### src/rtl/kc705_icap_pkg.sv
// Shared constants, state encoding and helpers for the KC705 ICAPE2 multiboot controller.
package kc705_icap_pkg;

    localparam int unsigned IPROG_LEN = 9;

    localparam logic [31:0] CMD_DUMMY     = 32'hFFFF_FFFF;
    localparam logic [31:0] CMD_SYNC      = 32'hAA99_5566;
    localparam logic [31:0] CMD_NOOP      = 32'h2000_0000;
    localparam logic [31:0] CMD_WR_WBSTAR = 32'h3002_0001;
    localparam logic [31:0] CMD_WR_CMD    = 32'h3000_8001;
    localparam logic [31:0] CMD_IPROG     = 32'h0000_000F;

    typedef enum logic [1:0] {
        WAIT_LOW = 2'd0,
        ARMED    = 2'd1,
        SEQ      = 2'd2,
        DONE     = 2'd3
    } mb_state_t;

    // ICAPE2 expects each byte bit-reversed; byte order is kept.
    function automatic logic [31:0] bitswap32(input logic [31:0] word);
        logic [31:0] swapped;
        for (int b = 0; b < 4; b++) begin
            for (int i = 0; i < 8; i++) begin
                swapped[8*b + i] = word[8*b + 7 - i];
            end
        end
        return swapped;
    endfunction

    function automatic logic [31:0] iprog_word(input logic [3:0] idx, input logic [31:0] wbstar);
        logic [31:0] word;
        case (idx)
            4'd0:    word = CMD_DUMMY;
            4'd1:    word = CMD_SYNC;
            4'd2:    word = CMD_NOOP;
            4'd3:    word = CMD_WR_WBSTAR;
            4'd4:    word = wbstar;
            4'd5:    word = CMD_NOOP;
            4'd6:    word = CMD_WR_CMD;
            4'd7:    word = CMD_IPROG;
            4'd8:    word = CMD_NOOP;
            default: word = CMD_NOOP;
        endcase
        return word;
    endfunction

endpackage

### src/rtl/kc705_icap_multiboot_ctrl_sw_debounce.sv
// Two-flop synchroniser plus counter debounce for a slow mechanical switch, with a rise pulse.
module sw_debounce #(
    parameter int unsigned DEBOUNCE_CYCLES = 1_000_000
) (
    input  logic clk,
    input  logic rst,
    input  logic sw_raw,
    output logic sw_sync,
    output logic sw_stable,
    output logic sw_rise
);

    localparam int unsigned CNT_W = (DEBOUNCE_CYCLES > 2) ? $clog2(DEBOUNCE_CYCLES) : 1;

    logic             sync1_r;
    logic             sync2_r;
    logic             stable_r;
    logic             rise_r;
    logic [CNT_W-1:0] cnt_r;

    // Synchroniser resets high so an unseen switch is treated as possibly on.
    always_ff @(posedge clk or posedge rst) begin
        if (rst) begin
            sync1_r <= 1'b1;
            sync2_r <= 1'b1;
        end else begin
            sync1_r <= sw_raw;
            sync2_r <= sync1_r;
        end
    end

    // Stable value only flips after the synchronised input disagrees for the full window.
    always_ff @(posedge clk or posedge rst) begin
        if (rst) begin
            stable_r <= 1'b0;
            cnt_r    <= {CNT_W{1'b0}};
            rise_r   <= 1'b0;
        end else if (sync2_r == stable_r) begin
            cnt_r  <= {CNT_W{1'b0}};
            rise_r <= 1'b0;
        end else if (cnt_r == CNT_W'(DEBOUNCE_CYCLES - 1)) begin
            stable_r <= sync2_r;
            cnt_r    <= {CNT_W{1'b0}};
            rise_r   <= sync2_r;
        end else begin
            cnt_r  <= cnt_r + CNT_W'(1);
            rise_r <= 1'b0;
        end
    end

    assign sw_sync   = sync2_r;
    assign sw_stable = stable_r;
    assign sw_rise   = rise_r;

endmodule

### src/rtl/kc705_icap_multiboot_ctrl.sv
// Issues the ICAPE2 IPROG sequence (warm boot from WBSTAR_ADDR) on a switch rise or boot_req.
module kc705_icap_multiboot_ctrl
    import kc705_icap_pkg::*;
#(
    parameter logic [31:0] WBSTAR_ADDR     = 32'h0080_0000,
    parameter int unsigned DEBOUNCE_CYCLES = 1_000_000
) (
    input  logic        clk_100m,
    input  logic        rst,
    input  logic        dip_sw0,
    input  logic        boot_req,
    output logic        icap_csib,
    output logic        icap_rdwrb,
    output logic [31:0] icap_i,
    output logic        armed,
    output logic        busy
);

    logic sw_sync_s;
    logic sw_stable_s;
    logic sw_rise_s;

    sw_debounce #(
        .DEBOUNCE_CYCLES (DEBOUNCE_CYCLES)
    ) u_sw_debounce (
        .clk       (clk_100m),
        .rst       (rst),
        .sw_raw    (dip_sw0),
        .sw_sync   (sw_sync_s),
        .sw_stable (sw_stable_s),
        .sw_rise   (sw_rise_s)
    );

    mb_state_t   state_r;
    logic [3:0]  idx_r;
    logic        csib_r;
    logic        rdwrb_r;
    logic [31:0] icap_i_r;
    logic        armed_r;
    logic        busy_r;

    // Arming needs the switch both debounced low and currently low, so a high power-up switch never reloads.
    always_ff @(posedge clk_100m or posedge rst) begin
        if (rst) begin
            state_r  <= WAIT_LOW;
            idx_r    <= 4'd0;
            csib_r   <= 1'b1;
            rdwrb_r  <= 1'b1;
            icap_i_r <= 32'h0000_0000;
            armed_r  <= 1'b0;
            busy_r   <= 1'b0;
        end else begin
            case (state_r)
                WAIT_LOW: begin
                    if (!sw_stable_s && !sw_sync_s) begin
                        state_r <= ARMED;
                        armed_r <= 1'b1;
                    end else begin
                        state_r <= WAIT_LOW;
                    end
                end
                ARMED: begin
                    if (sw_rise_s || boot_req) begin
                        state_r  <= SEQ;
                        armed_r  <= 1'b0;
                        busy_r   <= 1'b1;
                        csib_r   <= 1'b0;
                        rdwrb_r  <= 1'b0;
                        icap_i_r <= bitswap32(iprog_word(4'd0, WBSTAR_ADDR));
                        idx_r    <= 4'd1;
                    end else begin
                        state_r <= ARMED;
                    end
                end
                // idx_r names the next word to present; the first word went out on entry.
                SEQ: begin
                    if (idx_r == 4'(IPROG_LEN)) begin
                        state_r  <= DONE;
                        busy_r   <= 1'b0;
                        csib_r   <= 1'b1;
                        rdwrb_r  <= 1'b1;
                        icap_i_r <= 32'h0000_0000;
                        idx_r    <= 4'd0;
                    end else begin
                        icap_i_r <= bitswap32(iprog_word(idx_r, WBSTAR_ADDR));
                        idx_r    <= idx_r + 4'd1;
                    end
                end
                DONE: begin
                    state_r <= DONE;
                end
                default: begin
                    state_r  <= WAIT_LOW;
                    idx_r    <= 4'd0;
                    csib_r   <= 1'b1;
                    rdwrb_r  <= 1'b1;
                    icap_i_r <= 32'h0000_0000;
                    armed_r  <= 1'b0;
                    busy_r   <= 1'b0;
                end
            endcase
        end
    end

    assign icap_csib  = csib_r;
    assign icap_rdwrb = rdwrb_r;
    assign icap_i     = icap_i_r;
    assign armed      = armed_r;
    assign busy       = busy_r;

endmodule

### config.mk
export PLATFORM = asap7
export DESIGN_NAME = kc705_icap_multiboot_ctrl
export DESIGN_NICKNAME = d
export VERILOG_FILES = /design/src/rtl/kc705_icap_pkg.sv /design/src/rtl/kc705_icap_multiboot_ctrl_sw_debounce.sv /design/src/rtl/kc705_icap_multiboot_ctrl.sv
export SDC_FILE = /design/constraint.sdc
export NUM_CORES = 1
export LEC_CHECK = 0
export ABC_CLOCK_PERIOD_IN_PS = 220
export BUFFER_PORTS_ARGS = -buffer_cell BUFx4_ASAP7_75t_R
export CELL_PAD_IN_SITES_DETAIL_PLACEMENT = 0
export CELL_PAD_IN_SITES_GLOBAL_PLACEMENT = 1
export CORE_AREA = 2 2 11.3 11.5
export CORNER = TC
export DETAILED_ROUTE_END_ITERATION = 12
export DIE_AREA = 0 0 13.3 13.5
export PLACE_DENSITY = 0.81
export SETUP_SLACK_MARGIN = 5.0
export SYNTH_ARGS = -nofsm -noshare
export SYNTH_HDL_FRONTEND = slang
export SYNTH_SLANG_ARGS = --single-unit
### constraint.sdc
# times in ps, capacitances in fF
create_clock -name clk_100m -period 220 [get_ports clk_100m]
set_input_delay 11 -clock clk_100m [delete_from_list [all_inputs] [get_ports clk_100m]]
set_output_delay 11 -clock clk_100m [all_outputs]
set_load 5 [all_outputs]
# [Yosys cells after proc, flatten, opt, wreduce, memory -nomap -nowiden]
# Memories as Yosys holds them, arrays and structs flattened.
# Index checks and enable logic that the tools add are counted.
[totals] reg_bits=65 mem_bits_ro=512 out_inout_bits=36 memories=1
[classes] n_addsub=2 n_eq_ne=9 muxes=22 n_bitwise=1 reduce_logical=11
[memory_table] name="(no name shown)" words=16 word_bits=32 read_ports=1 rd_ports_with_merged_regs=0 write_ports=0 line="kc705_icap_pkg.sv:33" source="case (idx)"
[ops] cell="two-way mux 32 bit" count=2
[ops] cell="one-hot mux 32 bit (2 select lines)" count=1
[ops] cell="two-way mux 20 bit" count=2
[ops] cell="adder 20 x 1 -> 20 bit, second input constant" count=1
[ops] cell="equality test 20 bit, second input constant" count=1
[ops] cell="two-way mux 1 bit" count=8
[ops] cell="two-way mux 4 bit" count=2
[ops] cell="one-hot mux 2 bit (4 select lines)" count=1
[ops] cell="one-hot mux 4 bit (2 select lines)" count=1
[ops] cell="inequality test 2 bit, second input constant" count=3
[ops] cell="one-hot mux 1 bit (2 select lines)" count=3
[ops] cell="AND reduction 3 bit" count=2
[ops] cell="adder 4 x 1 -> 4 bit, second input constant" count=1
[ops] cell="equality test 2 bit, second input constant" count=2
[ops] cell="equality test 4 bit, second input constant" count=1
[ops] cell="two-way mux 2 bit" count=2
[ops] cell="AND reduction 2 bit" count=2
[ops] cell="nonzero test 2 bit" count=2
[ops] cell="equality test 2 x 1 -> 1 bit, second input constant" count=1
[ops] cell="zero test 1 bit" count=2
[ops] cell="zero test 2 bit" count=1
[ops] cell="equality test 1 bit" count=1
[ops] cell="logical AND 1 bit" count=1
[ops] cell="logical OR 1 bit" count=1
[ops] cell="NOT 1 bit" count=1

# [Longest topological paths before layout]
# Gate-level depths: netlist (run 1).
[depth] word_depth=4 depth_mapped=6 ltp_nobuf=4

# [Cells and area by module]
# A second synthesis (run 1) with hierarchy kept.
[unflattened] hier_cells=239 hier_area_um2=34.073
[by_module_without_submodules] mod="sw_debounce" instances=1 cells_each=116 area_each_um2=17.788 seq_area_each_um2=9.098
[by_module_without_submodules] mod="kc705_icap_multiboot_ctrl" instances=1 cells_each=123 area_each_um2=16.286 seq_area_each_um2=7.203

# [Least setup slack after synthesis (run 1)]
# Ideal clock, no wire load.
[synth_timing] path_type="register -> register" startpoint="register u_sw_debounce.cnt_r[0]" endpoint="register u_sw_debounce.cnt_r[14]" arrival_time_ps=235.4 slack_ps=-37.9 stages_incl_launch_ff=5 path_buffers=0 synth_period_minus_slack_ps=257.9 cell_sequence="DFFASRHQNx1 -> OR4x2 -> NOR3x1 -> AO21x1 -> AND4x2"
[synth_between] elab_chain_cells=3 elab_cells_between_ends=4 classes_between="1 x add/sub; 1 x eq/ne; 2 x mux"
[synth_rtl] element="start, declared" line="kc705_icap_multiboot_ctrl_sw_debounce.sv:19" source="logic [CNT_W-1:0] cnt_r;"
[synth_rtl] element="start signal, assigned" line="kc705_icap_multiboot_ctrl_sw_debounce.sv:36" source="cnt_r <= {CNT_W{1'b0}};"
[synth_rtl] element="start signal, assigned" line="kc705_icap_multiboot_ctrl_sw_debounce.sv:39" source="cnt_r <= {CNT_W{1'b0}};"
[synth_rtl] element="start signal, assigned" line="kc705_icap_multiboot_ctrl_sw_debounce.sv:43" source="cnt_r <= {CNT_W{1'b0}};"
[synth_rtl] element="adder 20 x 1 -> 20 bit / equality test 20 bit (equally long branches)" line="kc705_icap_multiboot_ctrl_sw_debounce.sv:46, kc705_icap_multiboot_ctrl_sw_debounce.sv:41"
[synth_rtl] element="two-way mux 20 bit *" line="kc705_icap_multiboot_ctrl_sw_debounce.sv:41" source="end else if (cnt_r == CNT_W'(DEBOUNCE_CYCLES - 1)) begin"
[synth_rtl] element="two-way mux 20 bit *" line="kc705_icap_multiboot_ctrl_sw_debounce.sv:38" source="end else if (sync2_r == stable_r) begin"
# Every way passes the cells marked *; elsewhere a longest branch is shown, timed or not.
# A chain may end at the register's enable or synchronous reset.

# [Final worst setup path (run 1)]
[layout_timing] startpoint="register u_sw_debounce.cnt_r[0]" endpoint="register u_sw_debounce.cnt_r[9]"
# Same word-level chain as after synthesis.

==> summary by stage, run 1 <==
Status
The flow ran to the end, but the final reports show violations. The final reports fail on setup timing.

Critical path
The data required time of the worst path is approximately 260 ps. In this run the critical register-to-register path is captured at u_sw_debounce.cnt_r[9]$_DFF_PP0_. Data on the critical path arrives at its endpoint at just under 300 ps. The signal on the critical path passes through OR4x2 > OR3x1 > XNOR2x2 > AND3x1. In this run the critical register-to-register path is launched from u_sw_debounce.cnt_r[0]$_DFF_PP0_.

The setup check on the worst reg-to-reg path leaves a slack of -28 ps. The slowest stage of the critical path belongs to the cell DFFASRHQNx1. The highest net fanout along the worst path is 4. The path type of the worst setup path is reg2reg. The total buffers and inverters traversed by the critical path is 0. For this run, the slowest stage of the critical path takes ~78 ps. The sort of element at the start of the critical path is a flop. The cell type group with the largest total delay on the critical path is simple AND/OR/NAND/NOR gates. The element type at the critical path end is a flop.

The cell count of the worst reg-to-reg path is 4.

Routing
The M3 wirelength from detailed routing is 323 um. For this run, the detailed router's first-pass iteration total came to 4. After the first detailed-routing iteration, the DRC count stood at 57. Once detail routing completed, the nets flagged for antenna violations numbered 0. Summed over all nets, wire length on M4 after detailed routing comes to between 60 and 70 um. The DRC violation count after routing is 0.

Using the TritonRoute via totals, the vias-per-cell ratio works out to roughly 6. The routed wire length per instance is approximately 1.6 um. The final layout contains routed wiring with a total length of between 700 and 800 um. The vias after detailed routing is 2641.

The M2 routed wirelength after detailed routing is approximately 310 um.

Final layout
At the end of the flow, the number of nets in the layout was roughly 380. The register cell area after layout is ~16 um^2. The number of diodes added for antenna fixing is 0.

The number of standard cells in the layout, taps in and fillers out is 440. Counting the fill cells in the layout gives between 400 and 500. Summing all multi-input logic gate instances after layout gives 16.5 um^2. The post-synthesis to final-layout area growth is 36.6%. The share of final-layout standard cells stronger than drive strength 1 is 43.0%. The finished cells cover 48.3 um^2.

STA
For this run, the top clock speed supported by timing is approximately 4.0 GHz. The slew at the pin closest to its max-slew limit is around 86 ps. The setup slack of the critical path after layout is -28.0 ps.

The total negative slack for setup checks is -321 ps. The total of endpoints with negative setup slack in the final report is 18. Setup repair after global routing could not meet its margin everywhere. The largest clock skew in the final design is roughly 6.4 ps. After layout, the worst path uses 113% of the clock period. The number of endpoints with negative hold slack in the final report was 0. Measured against its own limit, the worst slew margin works out to between 70% and 80%. The final max-slew violation count came to 0.

The minimum clock period after layout is ~250 ps.

Global routing
In the global route stage, M3 resource usage came out at 9.18%. The global router's overall resource usage is around 4.9%. The most used routing layer in global routing is M2.

The first-pass GRT wire length is between 1 and 1.5 mm. Entering global routing, the biggest net connects 21 pins. The fraction of M4 tracks used by global routing is 1.31%.

The number of global-route vias before repair is about 2500. The M2 demand-to-capacity share in global routing is around an eighth. For this run the aggregate overflow at the end of global routing stands at 0.

Power
IR analysis of the VDD net gives a maximum drop of 0.00225 V. The power per unit of standard cell area is between 6000 and 7000 mW/mm^2. Total power for the finished layout comes to roughly 300 uW. Summed over all cells, the static leakage comes to 0.0485 uW.

Clocking
Clock tree synthesis inserted a total of 5 buffers. The clock insertion delay at the later pin of the skew report is approximately 56 ps. Clock tree synthesis selected as its root buffer the cell BUFx2. TritonCTS built the clock tree. In this run the deepest clock path goes through 2 buffers. After clock tree synthesis, the clock-pin slew on the worst setup and hold paths is 40 ps. CTS saw 43 sinks. The maximum level of the CTS H-tree is 2.

Placement
The total of buffers placed on input and output ports is 39. The instance count after placement with tap cells included is 407. The instance area at placement is about 45 um^2. The HPWL after detailed placement is between 500 and 600 um.

Prior to clock tree synthesis, the placed netlist has a worst setup slack of -26.1 ps. The congestion estimate from routability-driven global placement came to roughly 0.54.

Die
The vertical die dimension is between 10 and 15 um. For this configuration, the core starts out at a cell density of roughly two fifths. The core region area is between 80 and 90 um^2. The die is 13.3 um wide.

The floorplan has 34 rows. The boundary pin count is 40. The die covers around 180 um^2.

Synth
After synthesis, the mean cell area works out to approximately 0.14 um^2. The synthesized netlist contains 34 unique library cells. By instance count, the leading cell after synthesis is DFFASRHQNx1. The fraction of synthesis flops using an asynchronous set or reset pin is 100%.

For this run, the number of Yosys warnings is 1. The synthesized instance count is about 250. In the synthesized netlist, the cells that appear most often are DFFASRHQNx1, INVx1, BUFx2. Among all flip-flop cells after synthesis, the most frequent one is DFFASRHQNx1. The sequential fraction of the synthesis area is between 40% and 50%.

The synthesized design devotes to its leading area cell type 46.1% of total area. By area the synthesized netlist is led by DFFASRHQNx1, BUFx2, AND3x1, AO21x1, INVx1. The number of register bits inferred by synthesis is 43. The largest total area in the synthesized netlist belongs to DFFASRHQNx1. The synthesized netlist occupies a cell area of between 30 and 40 um^2.

Min path
The depth of the worst hold-timing path is 4. The startpoint identified for the worst hold timing path is boot_req. The endpoint of the worst hold-timing path is state_r[1]$_DFFE_PP0P_. The kind of path behind the tightest hold check is in2reg.

Run
The max-cap check violation count is 0.
## worst max-delay path by stage
stage / startpoint / endpoint / cells past startpoint
after detailed placement: u_sw_debounce.cnt_r[0]$_DFF_PP0_ / u_sw_debounce.cnt_r[17]$_DFF_PP0_ / 4
after CTS: u_sw_debounce.cnt_r[4]$_DFF_PP0_ / u_sw_debounce.cnt_r[17]$_DFF_PP0_ / 4
after global routing: u_sw_debounce.cnt_r[0]$_DFF_PP0_ / u_sw_debounce.cnt_r[19]$_DFF_PP0_ / 4
after global placement: u_sw_debounce.cnt_r[0]$_DFF_PP0_ / u_sw_debounce.cnt_r[9]$_DFF_PP0_ / 4
final: u_sw_debounce.cnt_r[0]$_DFF_PP0_ / u_sw_debounce.cnt_r[9]$_DFF_PP0_ / 4
after floorplan: u_sw_debounce.cnt_r[0]$_DFF_PP0_ / u_sw_debounce.cnt_r[9]$_DFF_PP0_ / 4
## sequential cells by signal, indices dropped and copies added, names as in the netlist
| name | count |
|---|---|
| u_sw_debounce.cnt_r | 20 |
| icap_i | 10 |
| idx_r | 4 |
| state_r | 2 |
| armed | 1 |
| busy | 1 |
| icap_rdwrb | 1 |
| u_sw_debounce.sw_rise | 1 |
| u_sw_debounce.sw_stable | 1 |
| u_sw_debounce.sw_sync | 1 |
| u_sw_debounce.sync1_r | 1 |
## metrics by stage
step	hold WS, ps	util [%]
floorplan	0.624	-
global placement	23.7	52.6
detailed placement	23.7	52.6
CTS	3.82	55.9
global route	2.47	57.0
finish	5.92	57.0
## worst reg2reg max path, stage by stage, from the launching register on
cell and delay [ps]:
DFFASRHQNx1 78, OR4x2 59, OR3x1 43, XNOR2x2 33, AND3x1 24
## cell type report
type / count / share of cell area, %
multi-input combinational: 148 / 34.1
sequential: 43 / 33.7
timing repair buffer: 99 / 19.5
tap: 68 / 4.10
tie: 43 / 3.89
inverter: 31 / 2.99
clock buffer: 7 / 1.54
clock inverter: 1 / 0.151
## cells in the final DEF (no fill, tap or decap), types with 3 or more instances in the layout
cell type | Yosys | layout
AOI21x1 | 6 | 6
INVx1 | 31 | 25
OR3x1 | 15 | 15
BUFx6f | 0 | 5
AO21x1 | 18 | 18
NAND2x1 | 11 | 9
AND4x2 | 5 | 5
OR2x2 | 5 | 5
OA21x2 | 7 | 7
XNOR2x2 | 4 | 4
OAI21x1 | 4 | 4
BUFx3 | 2 | 50
AND4x1 | 8 | 8
TIEHIx1 | 1 | 43
DFFASRHQNx1 | 43 | 43
AND3x1 | 20 | 20
BUFx4 | 0 | 39
OR4x1 | 6 | 6
AND2x2 | 8 | 5
NOR2x1 | 7 | 6
BUFx2 | 29 | 10
INVx2 | 0 | 6
AND2x4 | 0 | 3
AO31x2 | 3 | 3
## where the power goes
group / internal [uW] / switching (uW) / total, uW
Combinational: 9.37 / 16.1 / 25.5
Clock: 59.2 / 74.7 / 134
Sequential: 135 / 1.48 / 136
Total: 203 / 92.3 / 295
## cell families (layout without fill, tap and decap cells)
group | Yosys count | count (layout) | share of synthesized area (%)
simple gates | 94 | 95 | 25.2
flops | 43 | 43 | 46.1
compound gates | 47 | 47 | 15.6
xor+xnor | 6 | 6 | 2.72
other cells | 1 | 43 | 0.124
buf+inv | 62 | 138 | 10.3
## repair_timing
action	in CTS	in global routing
endpoints found under the setup margin	43	25
cloned	1	0
pin swaps	14	14
setup buffers	10	9
gates resized for setup	7	4
hold buffers	5	0
hold endpoints to repair	18	0
## per-layer routing
layer	vias to the layer above	share of wire (%)
M2	1471	43
M7	-	0
M4	11	9.4
M1	1038	-
M6	0	0
M3	121	45
M5	0	2.2
Power figures use the tool's default switching activity.
==> inputs of run 2 (changes only) <==
- HOLD_SLACK_MARGIN: default -> 15.0
- PLACE_DENSITY: 0.81 -> default
- PLACE_DENSITY_LB_ADDON: default -> 0.1
- SKIP_LAST_GASP: default -> 1
==> run 2 against run 1 <==
The run still ends with setup timing unresolved. Via count up 3.0%. Combinational power up 2%. Die area unchanged. Non-clock buffer count up 2. Core utilization about the same. Critical endpoint is now u_sw_debounce.cnt_r[15]$_DFF_PP0_. Largest cell class unchanged. Highest routed layer unchanged.
==> summary by stage, run 2 (synthesis gave the netlist of run 1 again) <==
Clocking
The clock insertion delay at the later pin of the skew report came to 55 ps (was 56 ps). The clock tree root buffer cell is BUFx2 (unchanged). The maximum level of the CTS H-tree is 2 (unchanged). The number of buffers created by CTS is 5 (unchanged). The CTS clock-pin slew for the worst setup and hold paths is 39 ps (was 40 ps). The TritonCTS clock tree is built (unchanged). The number of buffers between clock root and the deepest sink is 2 (unchanged).

The CTS sink count is 43 (unchanged).

Critical path
The total buffers and inverters traversed by the critical path is 0 (unchanged). The cell type group with the largest total delay on the critical path is simple AND/OR/NAND/NOR gates (unchanged). Critical path, cell by cell: OR4x1 > OR3x2 > OR2x2 > AOI21x1 (was OR4x2 > OR3x1 > XNOR2x2 > AND3x1). The path type of the worst setup path is reg2reg (unchanged).

The data arrival time of the critical path is 282 ps (was 291 ps). The sort of element at the start of the critical path is a flop (unchanged). The element type at the critical path end is a flop (unchanged).

The data required time of the worst path is 257 ps (was 263 ps). The slowest stage cell on the critical path is DFFASRHQNx1 (unchanged). The largest incremental delay on the critical path is 78 ps (about the same). The highest net fanout along the worst path is 7 (was 4).

Status
Violated checks: setup timing (unchanged). Status: finished with violations (unchanged).

Global routing
The largest net degree at the start of global routing came to 21 (unchanged). The first-pass GRT wire length is 1.24 mm (was 1.17 mm). The global router's overall resource usage is 5.21% (was 4.92%). The total congestion overflow after global routing is 0 (unchanged).

The number of global-route vias before repair came to 2389 (was 2452).

Placement
The total of buffers placed on input and output ports was 39 (unchanged). The HPWL after detailed placement is 550 um (was 548 um). The global placement routability congestion came to 0.554 (was 0.542).

The instance area at placement is 44.4 um^2 (was 44.6 um^2).

Power
The power per unit of standard cell area is 5930 mW/mm^2 (was 6110 mW/mm^2). The worst ir drop on vdd came to 0.00197 V (was 0.00225 V). The total power was 287 uW (was 295 uW).

The leakage power is 0.0482 uW (was 0.0485 uW).

Min path
The kind of path behind the tightest hold check is in2reg (unchanged).

Die
The vertical die dimension is 13.5 um (unchanged). The boundary pin count is 40 (unchanged). The overall die area came to 180 um^2 (unchanged).

The number of placement rows is 34 (unchanged). The core region area is 84.8 um^2 (unchanged). The starting density of the core is 41.7% (unchanged).

The die width is 13.3 um (unchanged).

Routing
The routed wire length per instance is 1.74 um (was 1.64 um). The final wirelength is 767 um (was 722 um). The DRC violation count after routing is 0 (unchanged).

The number of vias per cell after detailed routing came to 6.15 (was 6.00). The number of DRC markers in iteration 0 came to 69 (was 57). The vias after detailed routing is 2719 (was 2641). The number of optimization iterations in the first detailed-route pass is 4 (unchanged). The number of nets still failing antenna checks after routing is 0 (unchanged).

STA
The setup slack of the critical path after layout is -25.0 ps (was -28.0 ps). The minimum clock period after layout came to 245 ps (was 248 ps). The total of endpoints with negative setup slack in the final report is 18 (unchanged). The share of the cycle needed by the critical path after routing is 111% (was 113%).

The largest clock skew in the final design is 5.47 ps (was 6.42 ps). The number of endpoints with negative hold slack in the final report is 0 (unchanged). The slew at the pin closest to its max-slew limit is 94.8 ps (was 86.2 ps).

Setup repair after global routing missed its margin: yes (unchanged). The maximum operating frequency is 4.08 GHz (was 4.03 GHz). The worst-case headroom to the max-slew limit is 70.4% (was 73.1%). The final max-slew violation count is 0 (unchanged).

Final layout
The number of diodes added for antenna fixing is 0 (unchanged). The number of nets in the finished design is 377 (was 375). The post-synthesis to final-layout area growth is 36.7% (was 36.6%). The number of fill cells was 490 (was 432). The number of flip-flops in the largest register is 20 (unchanged). The most common cell after layout, fill and taps aside is BUFx3 (unchanged). The register ranked first by flip-flop count is u_sw_debounce.cnt_r (unchanged). The finished layout cell area is 48.4 um^2 (was 48.3 um^2). The share of final-layout standard cells stronger than drive strength 1 is 43.3% (was 43.0%). Highest-count cells in the layout ignoring fill and taps: BUFx3, DFFASRHQNx1, TIEHIx1 (unchanged).

Run
The max-cap check violation count was 0 (unchanged).
==> run 2: cell count changes in the layout (fill, tap and decap cells not counted), sizes merged <==
cell and change:
BUF +3, INV -1
==> run 2: worst register-to-register path, stage delays in order (launching register included) <==
cell and delay, ps:
DFFASRHQNx1 78, OR4x1 56, OR3x2 50, OR2x2 31, AOI21x1 12
==> run 2: routing by layer <==
layer	GRT usage (%)	wire (um)	vias to the layer above
M1	-	-	1042
M2	13.5	367	1556
M3	9.32	333	110
M4	1.42	56	11
M5	1.23	11	0
M6	0	0	0
M7	0	0	-
==> run 2: final cells by class <==
| type | instances | area [um^2] | area share (%) |
|---|---|---|---|
| tie cells | 43 | 1.88 | 3.89 |
| inverters | 31 | 1.44 | 2.98 |
| clock buffers | 8 | 0.714 | 1.48 |
| repair buffers | 101 | 9.51 | 19.7 |
| multi-input cells | 148 | 16.5 | 34.2 |
| flip-flops and latches | 43 | 16.3 | 33.7 |
| well taps | 68 | 1.98 | 4.10 |
==> run 2: worst paths after layout <==
check	from	end	slack [ps]	depth (start not counted)
max reg2reg	u_sw_debounce.cnt_r[11]$_DFF_PP0_	u_sw_debounce.cnt_r[15]$_DFF_PP0_	-25	4
min reg2reg	u_sw_debounce.sync1_r$_DFF_PP1_	u_sw_debounce.sw_sync$_DFF_PP1_	45	1
min	boot_req	state_r[1]$_DFFE_PP0P_	22	5
max	u_sw_debounce.cnt_r[11]$_DFF_PP0_	u_sw_debounce.cnt_r[15]$_DFF_PP0_	-25	4
min in group asynchronous	rst	u_sw_debounce.cnt_r[9]$_DFF_PP0_	26	5
max in group asynchronous	rst	icap_i[27]$_DFFE_PP0P_	116	6
==> run 2: timing repair <==
| item | in CTS | in global routing |
|---|---|---|
| hold buffers | 9 | 0 |
| endpoints found under the hold margin | 24 | 0 |
| endpoints found under the setup margin | 46 | 28 |
| setup buffers | 11 | 8 |
| gates resized for setup | 10 | 1 |
| pin swaps | 12 | 14 |
| cloned | 1 | 0 |
==> run 2: where the power goes <==
| part | switching, uW | internal [uW] |
|---|---|---|
| logic | 16.4 | 9.48 |
| clock network | 73.9 | 51.0 |
| registers | 1.31 | 135 |
==> run 2: metrics by stage <==
| stage | setup slack, ps | hold slack, ps | std cells | TNS, ps | util (%) |
|---|---|---|---|---|---|
| 2_1_floorplan | -33.0 | 0.624 | 295 | -353 | - |
| 3_3_place_gp | -25.5 | 23.6 | 405 | -277 | 52.4 |
| 3_5_place_dp | -28.2 | 23.6 | 405 | -296 | 52.4 |
| 4_1_cts | -25.8 | 20.7 | 434 | -296 | 56.2 |
| 5_1_grt | -32.3 | 20.3 | 442 | -425 | 57.1 |
| 6_report | -25.0 | 21.6 | 442 | -279 | 57.1 |
==> inputs of run 3 (changes only) <==
- ABC_AREA: default -> 1
- CORE_AREA: 2 2 11.3 11.5 -> 2 2 11.7 11.9
- DIE_AREA: 0 0 13.3 13.5 -> 0 0 13.7 13.9
==> run 3 against run 2 <==
The run still ends with setup timing unresolved. Sequential cell count stayed put. Clock skew grew 0.15 ps. Non-clock buffer count rose by 28. Critical path depth rose by 4. Core utilization is 1.4 points higher. Synthesized cell count up 14%. Synthesized area rose by 7.7%. Worst setup slack better by 13 ps. First-iteration DRC count down 38%. Wire length is 1.0% lower. Largest power group is now combinational cells. Highest routed layer unchanged.
==> summary by stage, run 3 <==
Status
Status: finished with violations (unchanged). Violated checks: setup timing (unchanged).

Clocking
The number of buffers created by CTS was 5 (unchanged). The CTS sink count was 43 (unchanged). The TritonCTS clock tree is built (unchanged). The number of buffers between clock root and the deepest sink is 2 (unchanged). The CTS clock-pin slew for the worst setup and hold paths is 40 ps (was 39 ps). The clock insertion delay at the later pin of the skew report is 55 ps (about the same).

The maximum level of the CTS H-tree came to 2 (unchanged). The clock tree root buffer cell was BUFx2 (unchanged).

Synth
The synthesized instance count is 288 (was 253). Most used standard cells in the synthesized netlist: INVx1, DFFASRHQNx1, NAND2x1 (was DFFASRHQNx1, INVx1, BUFx2). The fraction of synthesis flops using an asynchronous set or reset pin is 100% (unchanged). Most area-consuming cells after synthesis: DFFASRHQNx1, NAND2x1, NOR2x1, INVx1, OAI21x1 (was DFFASRHQNx1, BUFx2, AND3x1, AO21x1, INVx1). The fraction of synthesized cell area taken by the top area cell type is 42.8% (was 46.1%).

The most used standard cell by instance count after synthesis is INVx1 (was DFFASRHQNx1). The number of register bits inferred by synthesis came to 43 (unchanged). The number of warning messages in the yosys log is 1 (unchanged). The sequential fraction of the synthesis area is 42.8% (was 46.1%). The cell type with the largest total area after synthesis was DFFASRHQNx1 (unchanged). The most frequently used flop master after synthesis is DFFASRHQNx1 (unchanged).

The count of unique library cells instantiated by Yosys is 24 (was 34). The synthesized area was 38.1 um^2 (was 35.4 um^2). The per-instance average area after synthesis is 0.132 um^2 (was 0.140 um^2).

Min path
The kind of path behind the tightest hold check is in2reg (unchanged).

Die
The starting density of the core is 40.8% (was 41.7%). The die width came to 13.7 um (was 13.3 um). The boundary pin count was 40 (unchanged).

The core region area is 93.4 um^2 (was 84.8 um^2). The number of placement rows was 36 (was 34). The overall die area is 190 um^2 (was 180 um^2). The vertical die dimension is 13.9 um (was 13.5 um).

Critical path
The reg-to-reg critical path endpoint is u_sw_debounce.cnt_r[19]$_DFF_PP0_ (was u_sw_debounce.cnt_r[15]$_DFF_PP0_). The element type at the critical path end is a flop (unchanged). The highest net fanout along the worst path is 7 (unchanged). The largest incremental delay on the critical path is 76 ps (was 78 ps). The sort of element at the start of the critical path is a flop (unchanged).

The number of gates on the worst path with buffers counted was 8 (was 4). The path type of the worst setup path is reg2reg (unchanged). The cell count of the worst reg-to-reg path is 8 (was 4). The slowest stage cell on the critical path was DFFASRHQNx1 (unchanged). The data arrival time of the critical path is 268 ps (was 282 ps). The launch point of the worst reg-to-reg path is u_sw_debounce.cnt_r[7]$_DFF_PP0_ (was u_sw_debounce.cnt_r[11]$_DFF_PP0_). Critical path, cell by cell: INVx1 > NOR2x1 > NAND2x1 > NOR2x1 > NAND2x1 > OAI21x1 > BUFx6f > AOI21x1 (was OR4x1 > OR3x2 > OR2x2 > AOI21x1). The cell type group with the largest total delay on the critical path was flip-flops (was simple AND/OR/NAND/NOR gates). The total buffers and inverters traversed by the critical path was 2 (was 0). The setup slack of the worst register-to-register path is -12 ps (was -25 ps). The origin of the worst setup path is u_sw_debounce.cnt_r[7]$_DFF_PP0_ (was u_sw_debounce.cnt_r[11]$_DFF_PP0_). The data required time of the worst path is 256 ps (was 257 ps).

The capturing element of the worst setup path is u_sw_debounce.cnt_r[19]$_DFF_PP0_ (was u_sw_debounce.cnt_r[15]$_DFF_PP0_).

Final layout
The number of nets in the finished design is 443 (was 377). The share of final-layout standard cells stronger than drive strength 1 is 43.2% (was 43.3%). The number of fill cells is 530 (was 490). The post-synthesis to final-layout area growth is 43.3% (was 36.7%). Highest-count cells in the layout ignoring fill and taps: BUFx3, DFFASRHQNx1, TIEHIx1 (unchanged). The most common cell after layout, fill and taps aside is BUFx3 (unchanged).

The number of flip-flops in the largest register is 20 (unchanged). The register ranked first by flip-flop count is u_sw_debounce.cnt_r (unchanged). The number of diodes added for antenna fixing was 0 (unchanged).

Global routing
The global router's overall resource usage is 4.90% (was 5.21%). The number of global-route vias before repair came to 2580 (was 2389). The first-pass GRT wire length is 1.25 mm (was 1.24 mm). The largest net degree at the start of global routing came to 23 (was 21).

The total congestion overflow after global routing is 0 (unchanged).

Routing
The vias after detailed routing is 2722 (was 2719). The detailed-routed wire length on M4 is 29 um (was 56 um). The number of optimization iterations in the first detailed-route pass came to 2 (was 4). The M2 routed wirelength after detailed routing came to 285 um (was 367 um). The M3 wirelength from detailed routing was 411 um (was 333 um). The routed wire length per instance was 1.48 um (was 1.74 um). The number of vias per cell after detailed routing is 5.32 (was 6.15). The final wirelength is 759 um (was 767 um).

The DRC violation count after routing is 0 (unchanged). The number of DRC markers in iteration 0 is 43 (was 69). The number of nets still failing antenna checks after routing is 0 (unchanged).

Power
The part of the total power dissipated in combinational logic is 64.0% (was 9.0%). The reported net switching power is 499 uW (was 91.6 uW). The switching part of the total is 45.8% (was 32.0%). The part of the total power dissipated in the clock network came to 11.4% (was 43.6%). The leakage power is 0.0476 uW (was 0.0482 uW). The worst ir drop on vdd was 0.0109 V (was 0.00197 V). The power per unit of standard cell area is 19900 mW/mm^2 (was 5930 mW/mm^2).

The share of total power in sequential cells was 24.5% (was 47.4%). The internal power is 589 uW (was 195 uW).

STA
The share of the cycle needed by the critical path after routing was 106% (was 111%). The slew at the pin closest to its max-slew limit was 81.2 ps (was 94.8 ps). The maximum operating frequency came to 4.31 GHz (was 4.08 GHz). The total of endpoints with negative setup slack in the final report was 23 (was 18). Setup repair after global routing missed its margin: yes (unchanged). The minimum clock period after layout came to 232 ps (was 245 ps). The total negative slack for setup checks is -130 ps (was -279 ps).

The worst-case headroom to the max-slew limit was 74.6% (was 70.4%). The setup slack of the critical path after layout is -12.1 ps (was -25.0 ps). The largest clock skew in the final design is 5.61 ps (was 5.47 ps). The final max-slew violation count came to 0 (unchanged). The number of endpoints with negative hold slack in the final report is 0 (unchanged).

Placement
The global placement routability congestion is 0.514 (was 0.554). The total of buffers placed on input and output ports is 39 (unchanged). The worst setup timing slack at the placement stage is -16.1 ps (was -28.2 ps). The HPWL after detailed placement was 586 um (was 550 um).

Run
The max-cap check violation count is 0 (unchanged).
## run 3: cells by family (layout without fill, tap and decap cells)
logic type | Yosys count | count (layout) | synth area share, %
AND/OR/NAND/NOR | 111 | 111 | 28.9
buffers and inverters | 78 | 188 | 11.2
AO/OA/AOI/OAI | 49 | 49 | 14.5
flip-flops | 43 | 43 | 42.8
XOR/XNOR | 6 | 6 | 2.52
other | 1 | 43 | 0.115
## run 3: layer usage
layer	GRT usage, %	vias to the layer above	part of all wire, %
M6	0	0	0
M1	-	1124	-
M7	0	-	0
M4	1.16	34	3.8
M3	10.7	89	54
M5	1.67	0	4.2
M2	10.2	1475	38
## run 3: worst reg2reg max path, stage by stage (launching register included)
cell	delay, ps
DFFASRHQNx1	76
INVx1	22
NOR2x1	15
NAND2x1	16
NOR2x1	13
NAND2x1	15
OAI21x1	15
BUFx6f	26
AOI21x1	16
## run 3: stage by stage
| step | cells | hold WS (ps) | instance area (um^2) | util, % | total power (uW) |
|---|---|---|---|---|---|
| after floorplan | 330 | 0.624 | 40.3 | - | 738 |
| after global placement | 474 | 23.6 | 49.9 | 53.4 | 906 |
| after detailed placement | 474 | 23.6 | 49.9 | 53.4 | 908 |
| after CTS | 501 | 21.9 | 52.9 | 56.6 | 1060 |
| after global routing | 512 | 20.3 | 54.6 | 58.5 | 1130 |
| final | 512 | 24.3 | 54.6 | 58.5 | 1090 |
## run 3: repair_timing
| item | CTS | global route |
|---|---|---|
| gates cloned | 1 | 1 |
| hold buffers | 10 | 0 |
| setup endpoints to repair | 46 | 58 |
| setup buffers | 8 | 12 |
| hold endpoints to repair | 23 | 0 |
| gates resized for setup | 15 | 21 |
| pin swaps | 8 | 16 |
## run 3: worst min path at each step
| stage | end | slack (ps) | start | cells past startpoint |
|---|---|---|---|---|
| finish | u_sw_debounce.sync1_r$_DFF_PP1_ | 24 | dip_sw0 | 5 |
| global route | u_sw_debounce.sync1_r$_DFF_PP1_ | 20 | dip_sw0 | 5 |
| CTS | u_sw_debounce.sync1_r$_DFF_PP1_ | 22 | dip_sw0 | 5 |
| detailed placement | u_sw_debounce.sync1_r$_DFF_PP1_ | 24 | dip_sw0 | 1 |
| global placement | u_sw_debounce.sync1_r$_DFF_PP1_ | 24 | dip_sw0 | 1 |
| floorplan | u_sw_debounce.sync1_r$_DFF_PP1_ | 0.6 | dip_sw0 | 0 |
## run 3: layout make-up
type,instances,area (um^2),share of cell area [%]
Multi-Input combinational cell,166,18.9,34.5
Tie cell,43,1.88,3.44
Inverter,50,2.35,4.30
Clock buffer,8,0.714,1.31
Tap cell,72,2.10,3.84
Timing Repair inverter,1,0.0583,0.107
Sequential cell,43,16.3,29.8
Timing Repair Buffer,129,12.4,22.7
## run 3: power groups by stage
stage	clock network (uW)	logic, uW	registers (uW)
after CTS	128	666	267
after detailed placement	0	635	273
final	125	697	267
after global placement	0	633	273
after floorplan	0	464	273
after global routing	136	728	270
